<file path="config.mk">
export PLATFORM = asap7
export DESIGN_NAME = work_dispatcher
export DESIGN_NICKNAME = d
export VERILOG_FILES = /design/src/rtl/work_dispatcher.sv
export SDC_FILE = /design/constraint.sdc
export NUM_CORES = 2
export LEC_CHECK = 0
export BUFFER_PORTS_ARGS = -buffer_cell BUFx2_ASAP7_75t_R
export CAP_MARGIN = 20
export CORE_ASPECT_RATIO = 2
export CORE_MARGIN = 1.2
export CORE_UTILIZATION = 55
export CORNER = BC
export DETAILED_ROUTE_END_ITERATION = 6
export HOLD_SLACK_MARGIN = 8.0
export PLACE_DENSITY = 0.82
export SLEW_MARGIN = 20
export SYNTH_ARGS = -nofsm -noshare
export SYNTH_HDL_FRONTEND = slang
export SYNTH_SLANG_ARGS = --single-unit
export TNS_END_PERCENT = 100
</file>
<file path="constraint.sdc">
# times in ps, capacitances in fF
create_clock -name clk -period 3320 [get_ports clk]
set_input_delay 0 -clock clk [delete_from_list [all_inputs] [get_ports clk]]
set_output_delay 0 -clock clk [all_outputs]
set_load 0.5 [all_outputs]
</file>
<file path="src/rtl/work_dispatcher.sv">
// rtl/work_dispatcher.sv - assembles host work frames, dispatches jobs to the miner core, returns found nonces
module work_dispatcher #(
  parameter int          START_PULSE = 4,
  parameter logic [23:0] RX_GAP      = 24'd1000000
) (
  input  logic         clk,
  input  logic         rst,
  input  logic [7:0]   rx_data,
  input  logic         rx_valid,
  output logic [255:0] midstate,
  output logic [95:0]  data2,
  output logic         start_mining,
  input  logic         miner_busy,
  input  logic         got_ticket,
  input  logic [31:0]  golden_nonce,
  output logic [7:0]   tx_data,
  output logic         tx_valid,
  input  logic         tx_ready
);

  localparam logic [2:0] S_IDLE  = 3'd0;
  localparam logic [2:0] S_START = 3'd1;
  localparam logic [2:0] S_ARM   = 3'd2;
  localparam logic [2:0] S_MINE  = 3'd3;
  localparam logic [2:0] S_TX    = 3'd4;

  localparam logic [7:0] PULSE_LAST = 8'(START_PULSE - 1);

  logic [2:0]   state;
  logic [5:0]   byte_cnt;
  logic [23:0]  gap_cnt;
  logic [255:0] shadow_mid, mid_next;
  logic [95:0]  shadow_d2, d2_next;
  logic         frame_done, pending, ticket_q, ticket_edge;
  logic         tx_last_hs, launch;
  logic [7:0]   pulse_cnt;
  logic [31:0]  tx_shift;
  logic [1:0]   tx_cnt;

  // Shadow contents including the byte arriving this cycle, so a completing
  // byte can be dispatched on the same edge it is received.
  always_comb begin
    mid_next = shadow_mid;
    d2_next  = shadow_d2;
    if (rx_valid) begin
      if (byte_cnt < 6'd32)
        mid_next[{~byte_cnt[4:0], 3'b000} +: 8] = rx_data;
      else if (byte_cnt >= 6'd52)
        d2_next[{~byte_cnt, 3'b000} +: 8] = rx_data;
    end
  end

  assign frame_done  = rx_valid && (byte_cnt == 6'd63);
  assign ticket_edge = got_ticket && !ticket_q;
  assign tx_last_hs  = tx_valid && tx_ready && (tx_cnt == 2'd3);
  assign launch      = (state == S_TX) ? (tx_last_hs && (pending || frame_done)) : frame_done;

  always_ff @(posedge clk or posedge rst) begin
    if (rst) begin
      byte_cnt   <= '0;
      gap_cnt    <= '0;
      shadow_mid <= '0;
      shadow_d2  <= '0;
    end else if (rx_valid) begin
      byte_cnt   <= byte_cnt + 6'd1;
      gap_cnt    <= '0;
      shadow_mid <= mid_next;
      shadow_d2  <= d2_next;
    end else if (gap_cnt != RX_GAP) begin
      gap_cnt <= gap_cnt + 24'd1;
    end else if (byte_cnt != 6'd0) begin
      byte_cnt <= '0;
    end
  end

  always_ff @(posedge clk or posedge rst) begin
    if (rst) begin
      state        <= S_IDLE;
      pending      <= 1'b0;
      ticket_q     <= 1'b0;
      midstate     <= '0;
      data2        <= '0;
      start_mining <= 1'b0;
      pulse_cnt    <= '0;
      tx_valid     <= 1'b0;
      tx_data      <= '0;
      tx_shift     <= '0;
      tx_cnt       <= '0;
    end else begin
      ticket_q <= got_ticket;
      if (launch) begin
        midstate     <= mid_next;
        data2        <= d2_next;
        state        <= S_START;
        start_mining <= 1'b1;
        pulse_cnt    <= PULSE_LAST;
        pending      <= 1'b0;
        tx_valid     <= 1'b0;
      end else begin
        case (state)
          S_IDLE: ;
          S_START: begin
            if (pulse_cnt == 8'd0) begin
              start_mining <= 1'b0;
              state        <= S_ARM;
            end else begin
              pulse_cnt <= pulse_cnt - 8'd1;
            end
          end
          // A ticket left high from the previous job is not an edge here.
          S_ARM: if (miner_busy) state <= S_MINE;
          S_MINE: begin
            if (ticket_edge) begin
              tx_shift <= golden_nonce;
              tx_data  <= golden_nonce[31:24];
              tx_valid <= 1'b1;
              tx_cnt   <= 2'd0;
              state    <= S_TX;
            end else if (!miner_busy) begin
              state <= S_IDLE;
            end
          end
          S_TX: begin
            if (frame_done) pending <= 1'b1;
            if (tx_valid && tx_ready) begin
              if (tx_cnt == 2'd3) begin
                tx_valid <= 1'b0;
                state    <= S_IDLE;
              end else begin
                tx_shift <= {tx_shift[23:0], 8'h00};
                tx_data  <= tx_shift[23:16];
                tx_cnt   <= tx_cnt + 2'd1;
              end
            end
          end
          default: state <= S_IDLE;
        endcase
      end
    end
  end

endmodule

</file>
<file path="asap7_excerpts/config.mk">
# Excerpt of asap7/config.mk
# A value set with ?= is a default, which the design's own settings replace.
export DONT_USE_CELLS          = *x1p*_ASAP7* *xp*_ASAP7*
export DONT_USE_CELLS          += SDF* ICG*
export IO_PLACER_H             ?= M4
export IO_PLACER_V             ?= M5
export MIN_ROUTING_LAYER       ?= M2
export MIN_CLK_ROUTING_LAYER   ?= M4
export MAX_ROUTING_LAYER       ?= M7
</file>
<file path="asap7_excerpts/tech.lef">
# Excerpt of asap7/lef/asap7_tech_1x_201209.lef
LAYER M1
  TYPE ROUTING ;
  DIRECTION VERTICAL ;
  PITCH 0.036 ;
  WIDTH 0.018 ;
END M1
LAYER M2
  TYPE ROUTING ;
  DIRECTION HORIZONTAL ;
  WIDTH 0.018 ;
  PITCH 0.045 0.036 ;
END M2
LAYER M3
  TYPE ROUTING ;
  DIRECTION VERTICAL ;
  PITCH 0.036 ;
  WIDTH 0.018 ;
END M3
LAYER M4
  TYPE ROUTING ;
  DIRECTION HORIZONTAL ;
  PITCH 0.048 ;
  WIDTH 0.024 ;
END M4
LAYER M5
  TYPE ROUTING ;
  DIRECTION VERTICAL ;
  PITCH 0.048 ;
  WIDTH 0.024 ;
END M5
LAYER M6
  TYPE ROUTING ;
  DIRECTION HORIZONTAL ;
  PITCH 0.064 ;
  WIDTH 0.032 ;
END M6
LAYER M7
  TYPE ROUTING ;
  DIRECTION VERTICAL ;
  PITCH 0.064 ;
  WIDTH 0.032 ;
  TYPE ROUTING ;
  DIRECTION VERTICAL ;
END M7
# Excerpt of asap7/lef/asap7sc7p5t_28_R_1x_220121a.lef
SITE asap7sc7p5t
  CLASS CORE ;
  SIZE 0.054 BY 0.270 ;
END asap7sc7p5t
</file>
<file path="asap7_excerpts/setRC.tcl">
# Excerpt of asap7/setRC.tcl
# Resistance in kohm and capacitance in fF, per um of wire. Final timing uses extracted values instead.
set_layer_rc -layer M2 -resistance 4.62311E-02 -capacitance 1.84542E-01
set_layer_rc -layer M3 -resistance 3.63251E-02 -capacitance 1.53955E-01
set_layer_rc -layer M4 -resistance 2.03083E-02 -capacitance 1.89434E-01
set_layer_rc -layer M5 -resistance 1.93005E-02 -capacitance 1.71593E-01
set_layer_rc -layer M6 -resistance 1.18619E-02 -capacitance 1.76146E-01
set_layer_rc -layer M7 -resistance 1.25311E-02 -capacitance 1.47030E-01
set_wire_rc -signal -resistance 3.23151E-02 -capacitance 1.73323E-01
set_wire_rc -clock -resistance 5.13971E-02 -capacitance 1.44549E-01
</file>
<file path="asap7_excerpts/cells.lib">
/* Excerpt of the cell library that the flow read, with its values unchanged. Cells: for some kinds
   of gate, the type with the most instances after synthesis. Some cells of the worst setup path
   after synthesis are included. Some of that path's arcs have their delay table, with only the
   index points near the path's slews and loads. Of an arc's conditions, only those that set its
   delay on the path are kept. The other tables are samples, cut to their first index points. Units
   and nominal conditions, the same in each file, are given once. Everything else is left out. */
/* asap7/lib/NLDM/asap7sc7p5t_AO_RVT_FF_nldm_211120.lib.gz */
library (asap7sc7p5t_AO_RVT_FF_nldm_211120) {
  delay_model : table_lookup;
  capacitive_load_unit (1,ff);
  leakage_power_unit : "1pW";
  time_unit : "1ps";
  voltage_unit : "1V";
  nom_temperature : 0;
  nom_voltage : 0.77;
  operating_conditions (PVT_0P77V_0C) {
    process : 1;
    temperature : 0;
    voltage : 0.77;
  }
  lu_table_template (delay_template_7x7_x1) {
    variable_1 : input_net_transition;
    variable_2 : total_output_net_capacitance;
  }
  cell (AO21x1_ASAP7_75t_R) {
    area : 0.08748;
    leakage_power () {
      value : 82.0151;
    }
    pin (Y) {
      direction : output;
      function : "(A1 * A2) + (B)";
    }
    pin (A1) {
      direction : input;
      capacitance : 0.620008;
    }
    pin (A2) {
      direction : input;
      capacitance : 0.634173;
    }
    pin (B) {
      direction : input;
      capacitance : 0.634463;
    }
  }
  cell (AO22x1_ASAP7_75t_R) {
    area : 0.13122;
    pin (Y) {
      direction : output;
      function : "(A1 * A2) + (B1 * B2)";
      timing () {
        related_pin : "B1";
        timing_sense : positive_unate;
        timing_type : combinational;
        when : "(!A1 * A2 * B2)";
        cell_fall (delay_template_7x7_x1) {
          index_1 ("10, 20");
          index_2 ("0.72, 1.44");
          values ( \
            "19.3033, 21.6672", \
            "22.463, 24.8038" \
          );
        }
      }
    }
    pin (A1) {
      direction : input;
      capacitance : 0.415121;
    }
    pin (A2) {
      direction : input;
      capacitance : 0.451093;
    }
    pin (B1) {
      direction : input;
      capacitance : 0.439486;
    }
    pin (B2) {
      direction : input;
      capacitance : 0.466129;
    }
  }
}
/* asap7/lib/NLDM/asap7sc7p5t_INVBUF_RVT_FF_nldm_220122.lib.gz */
library (asap7sc7p5t_INVBUF_RVT_FF_nldm_211120) {
  lu_table_template (delay_template_7x7_x1) {
    variable_1 : input_net_transition;
    variable_2 : total_output_net_capacitance;
  }
  cell (BUFx3_ASAP7_75t_R) {
    area : 0.08748;
    pin (Y) {
      direction : output;
      function : "A";
      timing () {
        related_pin : "A";
        timing_sense : positive_unate;
        timing_type : combinational;
        cell_fall (delay_template_7x7_x1) {
          index_1 ("5, 10, 20");
          index_2 ("2.88, 5.76, 11.52");
          values ( \
            "13.7857, 16.5021, 21.2998", \
            "15.4008, 18.1104, 22.91", \
            "18.4813, 21.196, 26.0084" \
          );
        }
      }
    }
    pin (A) {
      direction : input;
      capacitance : 0.693513;
    }
  }
  cell (BUFx6f_ASAP7_75t_R) {
    area : 0.1458;
    pin (Y) {
      direction : output;
      function : "A";
      timing () {
        related_pin : "A";
        timing_sense : positive_unate;
        timing_type : combinational;
        cell_fall (delay_template_7x7_x1) {
          index_1 ("5, 10");
          index_2 ("5.76, 11.52");
          values ( \
            "13.293, 16.0337", \
            "14.9841, 17.745" \
          );
        }
      }
    }
    pin (A) {
      direction : input;
      capacitance : 1.33316;
    }
  }
  cell (INVx1_ASAP7_75t_R) {
    area : 0.04374;
    leakage_power () {
      value : 32.6162;
    }
    pin (Y) {
      direction : output;
      function : "!A";
    }
    pin (A) {
      direction : input;
      capacitance : 0.683716;
    }
  }
}
/* asap7/lib/NLDM/asap7sc7p5t_OA_RVT_FF_nldm_211120.lib.gz */
library (asap7sc7p5t_OA_RVT_FF_nldm_211120) {
  lu_table_template (delay_template_7x7_x1) {
    variable_1 : input_net_transition;
    variable_2 : total_output_net_capacitance;
  }
  cell (OA21x2_ASAP7_75t_R) {
    area : 0.10206;
    leakage_power () {
      value : 118.393;
    }
    pin (Y) {
      direction : output;
      function : "(A1 * B) + (A2 * B)";
      timing () {
        related_pin : "B";
        timing_sense : positive_unate;
        timing_type : combinational;
        when : "(A1 * !A2)";
        cell_rise (delay_template_7x7_x1) {
          index_1 ("10, 20");
          index_2 ("1.44, 2.88");
          values ( \
            "17.1387, 19.688", \
            "18.9316, 21.4773" \
          );
        }
      }
    }
    pin (A1) {
      direction : input;
      capacitance : 0.618357;
    }
    pin (A2) {
      direction : input;
      capacitance : 0.64849;
    }
    pin (B) {
      direction : input;
      capacitance : 0.636321;
    }
  }
}
/* asap7/lib/NLDM/asap7sc7p5t_SIMPLE_RVT_FF_nldm_211120.lib.gz */
library (asap7sc7p5t_SIMPLE_RVT_FF_nldm_250407) {
  lu_table_template (delay_template_7x7) {
    variable_1 : input_net_transition;
    variable_2 : total_output_net_capacitance;
  }
  cell (NAND2x1_ASAP7_75t_R) {
    area : 0.08748;
    cell_leakage_power : 73.0228;
    leakage_power () {
      value : 73.0228;
    }
    pin (Y) {
      direction : output;
      function : "(!A) + (!B)";
      timing () {
        related_pin : "B";
        timing_sense : negative_unate;
        timing_type : combinational;
        cell_rise (delay_template_7x7) {
          index_1 ("5, 10");
          index_2 ("0.72, 1.44");
          values ( \
            "6.22961, 8.31209", \
            "7.80387, 9.91639" \
          );
        }
      }
    }
    pin (A) {
      direction : input;
      capacitance : 1.07898;
    }
    pin (B) {
      direction : input;
      capacitance : 1.08055;
    }
  }
  cell (OR4x1_ASAP7_75t_R) {
    area : 0.10206;
    pin (Y) {
      direction : output;
      function : "(A) + (B) + (C) + (D)";
      timing () {
        related_pin : "D";
        timing_sense : positive_unate;
        timing_type : combinational;
        cell_fall (delay_template_7x7) {
          index_1 ("10, 20, 40");
          index_2 ("0.72, 1.44, 2.88, 5.76");
          values ( \
            "26.2724, 29.148, 33.85, 41.7729", \
            "27.7786, 30.6621, 35.3639, 43.2724", \
            "30.1552, 33.0999, 37.8695, 45.8455" \
          );
        }
      }
    }
    pin (A) {
      direction : input;
      capacitance : 0.65693;
    }
    pin (B) {
      direction : input;
      capacitance : 0.613645;
    }
    pin (C) {
      direction : input;
      capacitance : 0.612334;
    }
    pin (D) {
      direction : input;
      capacitance : 0.630443;
    }
  }
}
/* asap7/lib/NLDM/asap7sc7p5t_SEQ_RVT_FF_nldm_220123.lib */
library (asap7sc7p5t_SEQ_RVT_FF_nldm_220123) {
  lu_table_template (delay_template_7x7) {
    variable_1 : input_net_transition;
    variable_2 : total_output_net_capacitance;
  }
  power_lut_template (passive_power_template_7x1) {
    variable_1 : input_transition_time;
  }
  cell (DFFASRHQNx1_ASAP7_75t_R) {
    area : 0.37908;
    leakage_power () {
      value : 190.671;
    }
    pin (QN) {
      direction : output;
      function : "IQN";
      timing () {
        related_pin : "CLK";
        timing_sense : non_unate;
        timing_type : rising_edge;
        cell_fall (delay_template_7x7) {
          index_1 ("5, 10");
          index_2 ("0.72, 1.44");
          values ( \
            "36.5224, 40.4407", \
            "38.0546, 41.9779" \
          );
        }
      }
    }
    pin (CLK) {
      direction : input;
      capacitance : 0.503152;
      internal_power () {
        when : "(!D * !RESETN * !SETN * !QN)";
        rise_power (passive_power_template_7x1) {
          index_1 ("5, 10, 20");
          values ( \
            "0.3345, 0.32966, 0.324972" \
          );
        }
      }
    }
    pin (D) {
      direction : input;
      capacitance : 0.623429;
    }
    pin (RESETN) {
      direction : input;
      capacitance : 0.802909;
    }
    pin (SETN) {
      direction : input;
      capacitance : 1.16446;
    }
    ff (IQN,IQNN) {
      clear : "!SETN";
      clocked_on : "CLK";
      next_state : "!D";
      preset : "!RESETN";
    }
  }
}
</file>
== Word level (Yosys, flattened, before mapping) ==
Index checks and enable logic that the tools add are counted.
Word-level totals
  register bits after elaboration: 783
  input bits: 46
  output and inout port bits: 362
  logic and storage cells: 121
Cells by class
  add/subtract/negate cells: 6
  $lt $le $gt $ge: 2
  equal/unequal tests: 19
  shift-type cells: 4
  multiplexer cells: 47
  bitwise logic cells: 3
  reduce and logical (&&, ||, !) cells: 25
Operator list (number)
  two-way mux 256 bit: 2
  two-way mux 96 bit: 3
  bitwise mux 256 bit: 1
  variable shift 8 x 10 -> 256 bit, first input constant: 1
  indexed part select 8 x 10 -> 256 bit: 1
  two-way mux 24 bit: 5
  bitwise mux 96 bit: 1
  variable shift 8 x 11 -> 96 bit, first input constant: 1
  indexed part select 8 x 11 -> 96 bit: 1
  two-way mux 8 bit: 6
  one-hot mux 24 bit (2 select lines): 1
  adder 24 x 1 -> 24 bit, second input constant: 1
  inequality test 24 x 20 -> 1 bit, second input constant: 1
  two-way mux 3 bit: 7
  two-way mux 6 bit: 3
  one-hot mux 8 bit (2 select lines): 1
  inequality test 3 bit, second input constant: 5
  one-hot mux 3 bit (5 select lines): 1
  nonzero test 2 bit: 7
  inequality test 2 bit, second input constant: 6
  two-way mux 1 bit: 11
  negator 9 -> 11 bit: 1
  negator 8 -> 10 bit: 1
  logical NOT 8 bit: 1
  27 further kinds: 37

== Depth between registers and ports, before layout ==
  depth in word-level cells: 7
  mapped depth: 10

== Worst setup path after synthesis ==
Ideal clock, no wire load.
  path type: reg-to-reg
  from: register byte_cnt[2]
  to: register data2[30]
  arrival time: 240.0 ps
  data required time: 3305.3 ps
  path slack: 3065.3 ps
  stages on the path, launching flop included: 11
  clock period less this slack: 254.7 ps
  cell sequence: DFFASRHQNx1 > BUFx3 > OR4x1 > OR4x1 > AO22x1 > BUFx3 > BUFx6f > BUFx12f > BUFx12f > NAND2x1 > OA21x2
Between the ends
  longest elaborated chain between the ends: 7
  elaborated cells on any way between the ends: 15
  classes of those cells: 1 x add/sub; 2 x order compare; 1 x eq/ne; 2 x shift; 5 x mux; 1 x bitwise; 3 x reduce/logical
RTL lines
  from (decl): RTL line 30  | logic [5:0] byte_cnt;
  from (signal assigned): RTL line 65  | byte_cnt <= byte_cnt + 6'd1;
  inverter 6 bit: RTL line 49  | d2_next[{~byte_cnt, 3'b000} +: 8] = rx_data;
  negator 9 -> 11 bit: RTL line 49
  indexed part select 8 x 11 -> 96 bit or variable shift 8 x 11 -> 96 bit (tied branches): RTL line 49
  bitwise mux 96 bit: RTL line 49
  two-way mux 96 bit: RTL line 48  | else if (byte_cnt >= 6'd52)
  two-way mux 96 bit: RTL line 46  | if (byte_cnt < 6'd32)
  two-way mux 96 bit: RTL line 45  | if (rx_valid) begin
  to (signal assigned): RTL line 93  | data2 <= d2_next;
  to (decl): RTL line 11  | output logic [95:0] data2,
Several ways; a longest one is shown, not always the timed one.
A chain may end at the register's enable or synchronous reset.

== Worst setup path in the final report ==
  from: register byte_cnt[3]
  to: register data2[65]
The elaborated chain is that of the path after synthesis.

== The excerpt's cells in the synthesized netlist ==
Cells by type
  DFFASRHQNx1: number 783, area 296.820 µm²
  INVx1: number 497, area 21.739 µm²
  OA21x2: number 438, area 44.702 µm²
  NAND2x1: number 438, area 38.316 µm²
  AO21x1: number 215, area 18.808 µm²
  BUFx3: number 39, area 3.412 µm²
  OR4x1: number 29, area 2.960 µm²
  BUFx6f: number 5, area 0.729 µm²
  AO22x1: number 1, area 0.131 µm²
  other types (27): number 900, area 90.177 µm²
  all cells: number 3345, area 517.794 µm²

== Slew, load and delay along the worst setup path after synthesis ==
Ideal clock, no wire load.
Start of the path
  path type: reg-to-reg
  clock arrival at the launching flip-flop: 0.0 ps
Arc by arc
  DFFASRHQNx1: arc CLK->QN, edges rise->fall, input transition 0.0 ps, load 0.69 fF, cell delay 34.8 ps
  BUFx3: arc A->Y, edges fall->fall, input transition 14.2 ps, load 8.50 fF, cell delay 21.7 ps
  OR4x1: arc D->Y, edges fall->fall, input transition 17.2 ps, load 4.66 fF, cell delay 39.8 ps
  OR4x1: arc D->Y, edges fall->fall, input transition 29.1 ps, load 1.13 fF, cell delay 30.5 ps
  AO22x1: arc B1->Y, edges fall->fall, input transition 12.4 ps, load 0.69 fF, cell delay 20.0 ps
  BUFx3: arc A->Y, edges fall->fall, input transition 8.2 ps, load 3.29 fF, cell delay 15.2 ps
  BUFx6f: arc A->Y, edges fall->fall, input transition 8.9 ps, load 10.98 fF, cell delay 17.1 ps
  BUFx12f: arc A->Y, edges fall->fall, input transition 12.7 ps, load 25.97 fF, cell delay 20.0 ps
  BUFx12f: arc A->Y, edges fall->fall, input transition 16.6 ps, load 10.81 fF, cell delay 17.4 ps
  NAND2x1: arc B->Y, edges fall->rise, input transition 9.2 ps, load 0.64 fF, cell delay 7.3 ps
  OA21x2: arc B->Y, edges rise->rise, input transition 12.5 ps, load 0.62 fF, cell delay 16.1 ps
End of the path
  arrival time: 240.0 ps
  data required time: 3305.3 ps
  path slack: 3065.3 ps

==> run_results.csv <==
group,metric,value,unit
clock_tree,cts_tree,"built",
route,wl,12.3,mm
sta,finalCriticalPeriod,655,ps
route,drtAntennaViolNets,0,
finish,final-instance-count-excl-fill,4899,
floorplan,ioPinCount,408,
critical_path,slowest_delay,104,ps
power_and_ir_drop,p_leak,327,nW
sta,maxSlewHeadroom,6.68,%
logic_synthesis,ys_types,36,
placement,io_buffers,407,
logic_synthesis,async_flop_share,100,%
critical_path,crit_required,3370,ps
route,first_pass_iters,4,
floorplan,die_area,0.00110,mm²
finish,final_core_util,64.9,%
logic_synthesis,avgSynthCellArea,0.155,µm²
critical_path,worstPathCellList,"OR4x1 > OR4x1 > AO22x2 > BUFx3 > BUFx6f > NAND2x1 > OA21x2",
logic_synthesis,synth_area_leaders,"DFFASRHQNx1, OA21x2, NAND2x1",
sta,fin_skew,9.29,ps
logic_synthesis,synth_top_area_share,57.3,%
sta,slew_viol_final,0,
sta,finalHoldViolCount,0,
finish,fill_cells,4339,
grt,grt_max_degree,134,
placement,gp_congestion,0.568,
logic_synthesis,yosysSeqAreaShare,57.3,%
critical_path,start_kind,"flop",
grt,grt_pass1_wl,18.5,mm
floorplan,rows,160,
route,drc,0,
grt,first_global_vias,31500,
clock_tree,clk_latency,69,ps
clock_tree,clock-root-buffer,"BUFx16f",
placement,place_area,573,µm²
logic_synthesis,synth_top_area_cell,"DFFASRHQNx1",
route,detail_route.vias_per_cell,7.30,
sta,finalSetupTns,0,ps
power_and_ir_drop,power_density,1990,mW/mm²
critical_path,cp-end-kind,"flop",
power_and_ir_drop,power,1.21,mW
sta,worst_hold_slack,10.4,ps
outcome,status,"complete, no violations",
grt,globalRouteOverflowTotal,0,
sta,rsz0062_at_grt,"false",
critical_path,cpMaxStageDelayCell,"DFFASRHQNx1",
power_and_ir_drop,power_switching,0.378,mW
finish,diodes,0,
logic_synthesis,syn_inst,3345,
critical_path,r2r_setup_slack,2665,ps
sta,worstMarginPinSlew,299,ps
critical_path,crit_arrival,705,ps
power_and_ir_drop,combinationalPowerShare,31.3,%
finish,post-route-cell-area,608,µm²
placement,dpl.hpwl,8.01,mm
sta,finalWorstSetupSlack,2665,ps
power_and_ir_drop,ir_worst_vdd,1.55,mV
finish,areaGrowthSynthToFinish,17.3,%
power_and_ir_drop,switching_share,31.4,%
job,maxCapViolations,0,
clock_tree,cts_htree_levels,2,
placement,pre_cts_ws,2746,ps
logic_synthesis,yosysMostFrequentCell,"DFFASRHQNx1",
finish,layout-drive-gt1-share,27.2,%
floorplan,die_w,24.1,µm
sta,finalSetupViolations,0,
critical_path,critPathMostFrequentCell,"OR4x1",
sta,fin_crit_sh,19.7,%
floorplan,core-area,935,µm²
power_and_ir_drop,p_seq_share,45.5,%
logic_synthesis,ys_ff_latch,783,
placement,placedCellCount,4633,
logic_synthesis,yosys_warnings,1,
clock_tree,path_clk_slew,30,ps
floorplan,die_y,45.8,µm
power_and_ir_drop,p_int,0.828,mW
clock_tree,cts_made_buffers,35,
worst_hold_path,min_path_type,"primary input to flop",
grt,grt_usage,13.0,%
route,vias,35700,
critical_path,critPathMaxFanout,114,
route,drtIter0Drc,1034,
power_and_ir_drop,clockPowerShare,23.3,%
logic_synthesis,yosys_most_used_dff,"DFFASRHQNx1",
route,wl_per_cell,2.51,µm
floorplan,start_util,55.4,%
finish,final_nets,4600,
logic_synthesis,synth_common_cells,"DFFASRHQNx1, INVx1, NAND2x1, OA21x2, AO21x1",
critical_path,critPathKind,"flop to flop",
sta,max_freq,1530,MHz
clock_tree,cts.sinks,783,
clock_tree,clockBufferDepth,3,
logic_synthesis,syn_area,518,µm²
sequential cells by signal (all words and copies together), names as in the netlist:
signal,cells
tx_shift,24
midstate,256
state,3
shadow_mid,256
byte_cnt,6
pulse_cnt,8
gap_cnt,24
tx_valid,1
data2,96
pending,1
tx_data,8
tx_cnt,2
ticket_q,1
start_mining,1
shadow_d2,96
layout by cell type (no fill, tap or decap), types with 103 or more instances in the layout:
cell | Yosys | final
AOI21x1 | 109 | 109
AND3x1 | 103 | 103
DFFASRHQNx1 | 783 | 783
AO21x1 | 215 | 215
INVx1 | 497 | 496
OA21x2 | 438 | 438
TIEHIx1 | 1 | 783
NOR2x1 | 121 | 121
BUFx2 | 187 | 614
NAND2x1 | 438 | 438
layout make-up:
type	count	area [µm²]	area share, %
tie	783	34.2	5.64
tap	320	9.33	1.54
multi-input combinational	1821	178	29.4
inverter	497	21.8	3.58
timing repair buffer	633	48.2	7.93
sequential	783	297	48.9
clock inverter	12	1.39	0.228
clock buffer	50	17.4	2.86
what timing repair did:
| action | 4_1_cts | 5_1_grt |
|---|---|---|
| hold buffers | 200 | 0 |
| setup buffers | 0 | 0 |
| endpoints found under the hold margin | 250 | 0 |
| resized for setup | 0 | 0 |
critical path, delay by kind of cell (launching register included):
kind                   cells  cell delay [ps]
buffers and inverters      2              115
AOI/OAI and AO/OA          2              108
DFF                        1              104
and+or+nand+nor            3              173
power groups by stage:
stage / logic (mW) / registers [mW] / clock network (mW)
after floorplan: 0.285 / 0.573 / 0
after global placement: 0.347 / 0.555 / 0
after detailed placement: 0.352 / 0.556 / 0
after CTS: 0.371 / 0.548 / 0.282
after global routing: 0.394 / 0.552 / 0.291
final: 0.377 / 0.549 / 0.281
cells by family (layout without fill, tap and decap cells):
| logic type | count (synthesis) | count (layout) | synth area share [%] |
|---|---|---|---|
| xor+xnor | 19 | 19 | 0.589 |
| compound gates | 849 | 849 | 17.1 |
| simple gates | 953 | 953 | 16.8 |
| flops | 783 | 783 | 57.3 |
| other cells | 1 | 783 | 0.00845 |
| buf+inv | 740 | 1192 | 8.21 |
worst paths after layout:
kind | endpoint | startpoint | depth (start not counted)
max | data2[65]$_DFFE_PP0P_ | byte_cnt[3]$_DFFE_PP0P_ | 7
min | shadow_mid[19]$_DFFE_PP0P_ | rx_data[3] | 5
max reg2reg | data2[65]$_DFFE_PP0P_ | byte_cnt[3]$_DFFE_PP0P_ | 7
min reg2reg | shadow_mid[58]$_DFFE_PP0P_ | shadow_mid[58]$_DFFE_PP0P_ | 1
max in group asynchronous | midstate[66]$_DFFE_PP0P_ | rst | 10
min in group asynchronous | shadow_mid[227]$_DFFE_PP0P_ | rst | 7
metal layers:
metal	up-vias	global-route usage, %	share of wire (%)	wire length [µm]
M7	-	0	0	0
M3	3027	27.8	52	6390
M6	0	0	0.049	6
M2	20100	30.6	32	3900
M1	12400	-	-	-
M5	4	2.16	2.4	289
M4	243	3.16	14	1690
No activity file was read; power rests on OpenSTA's default activity.
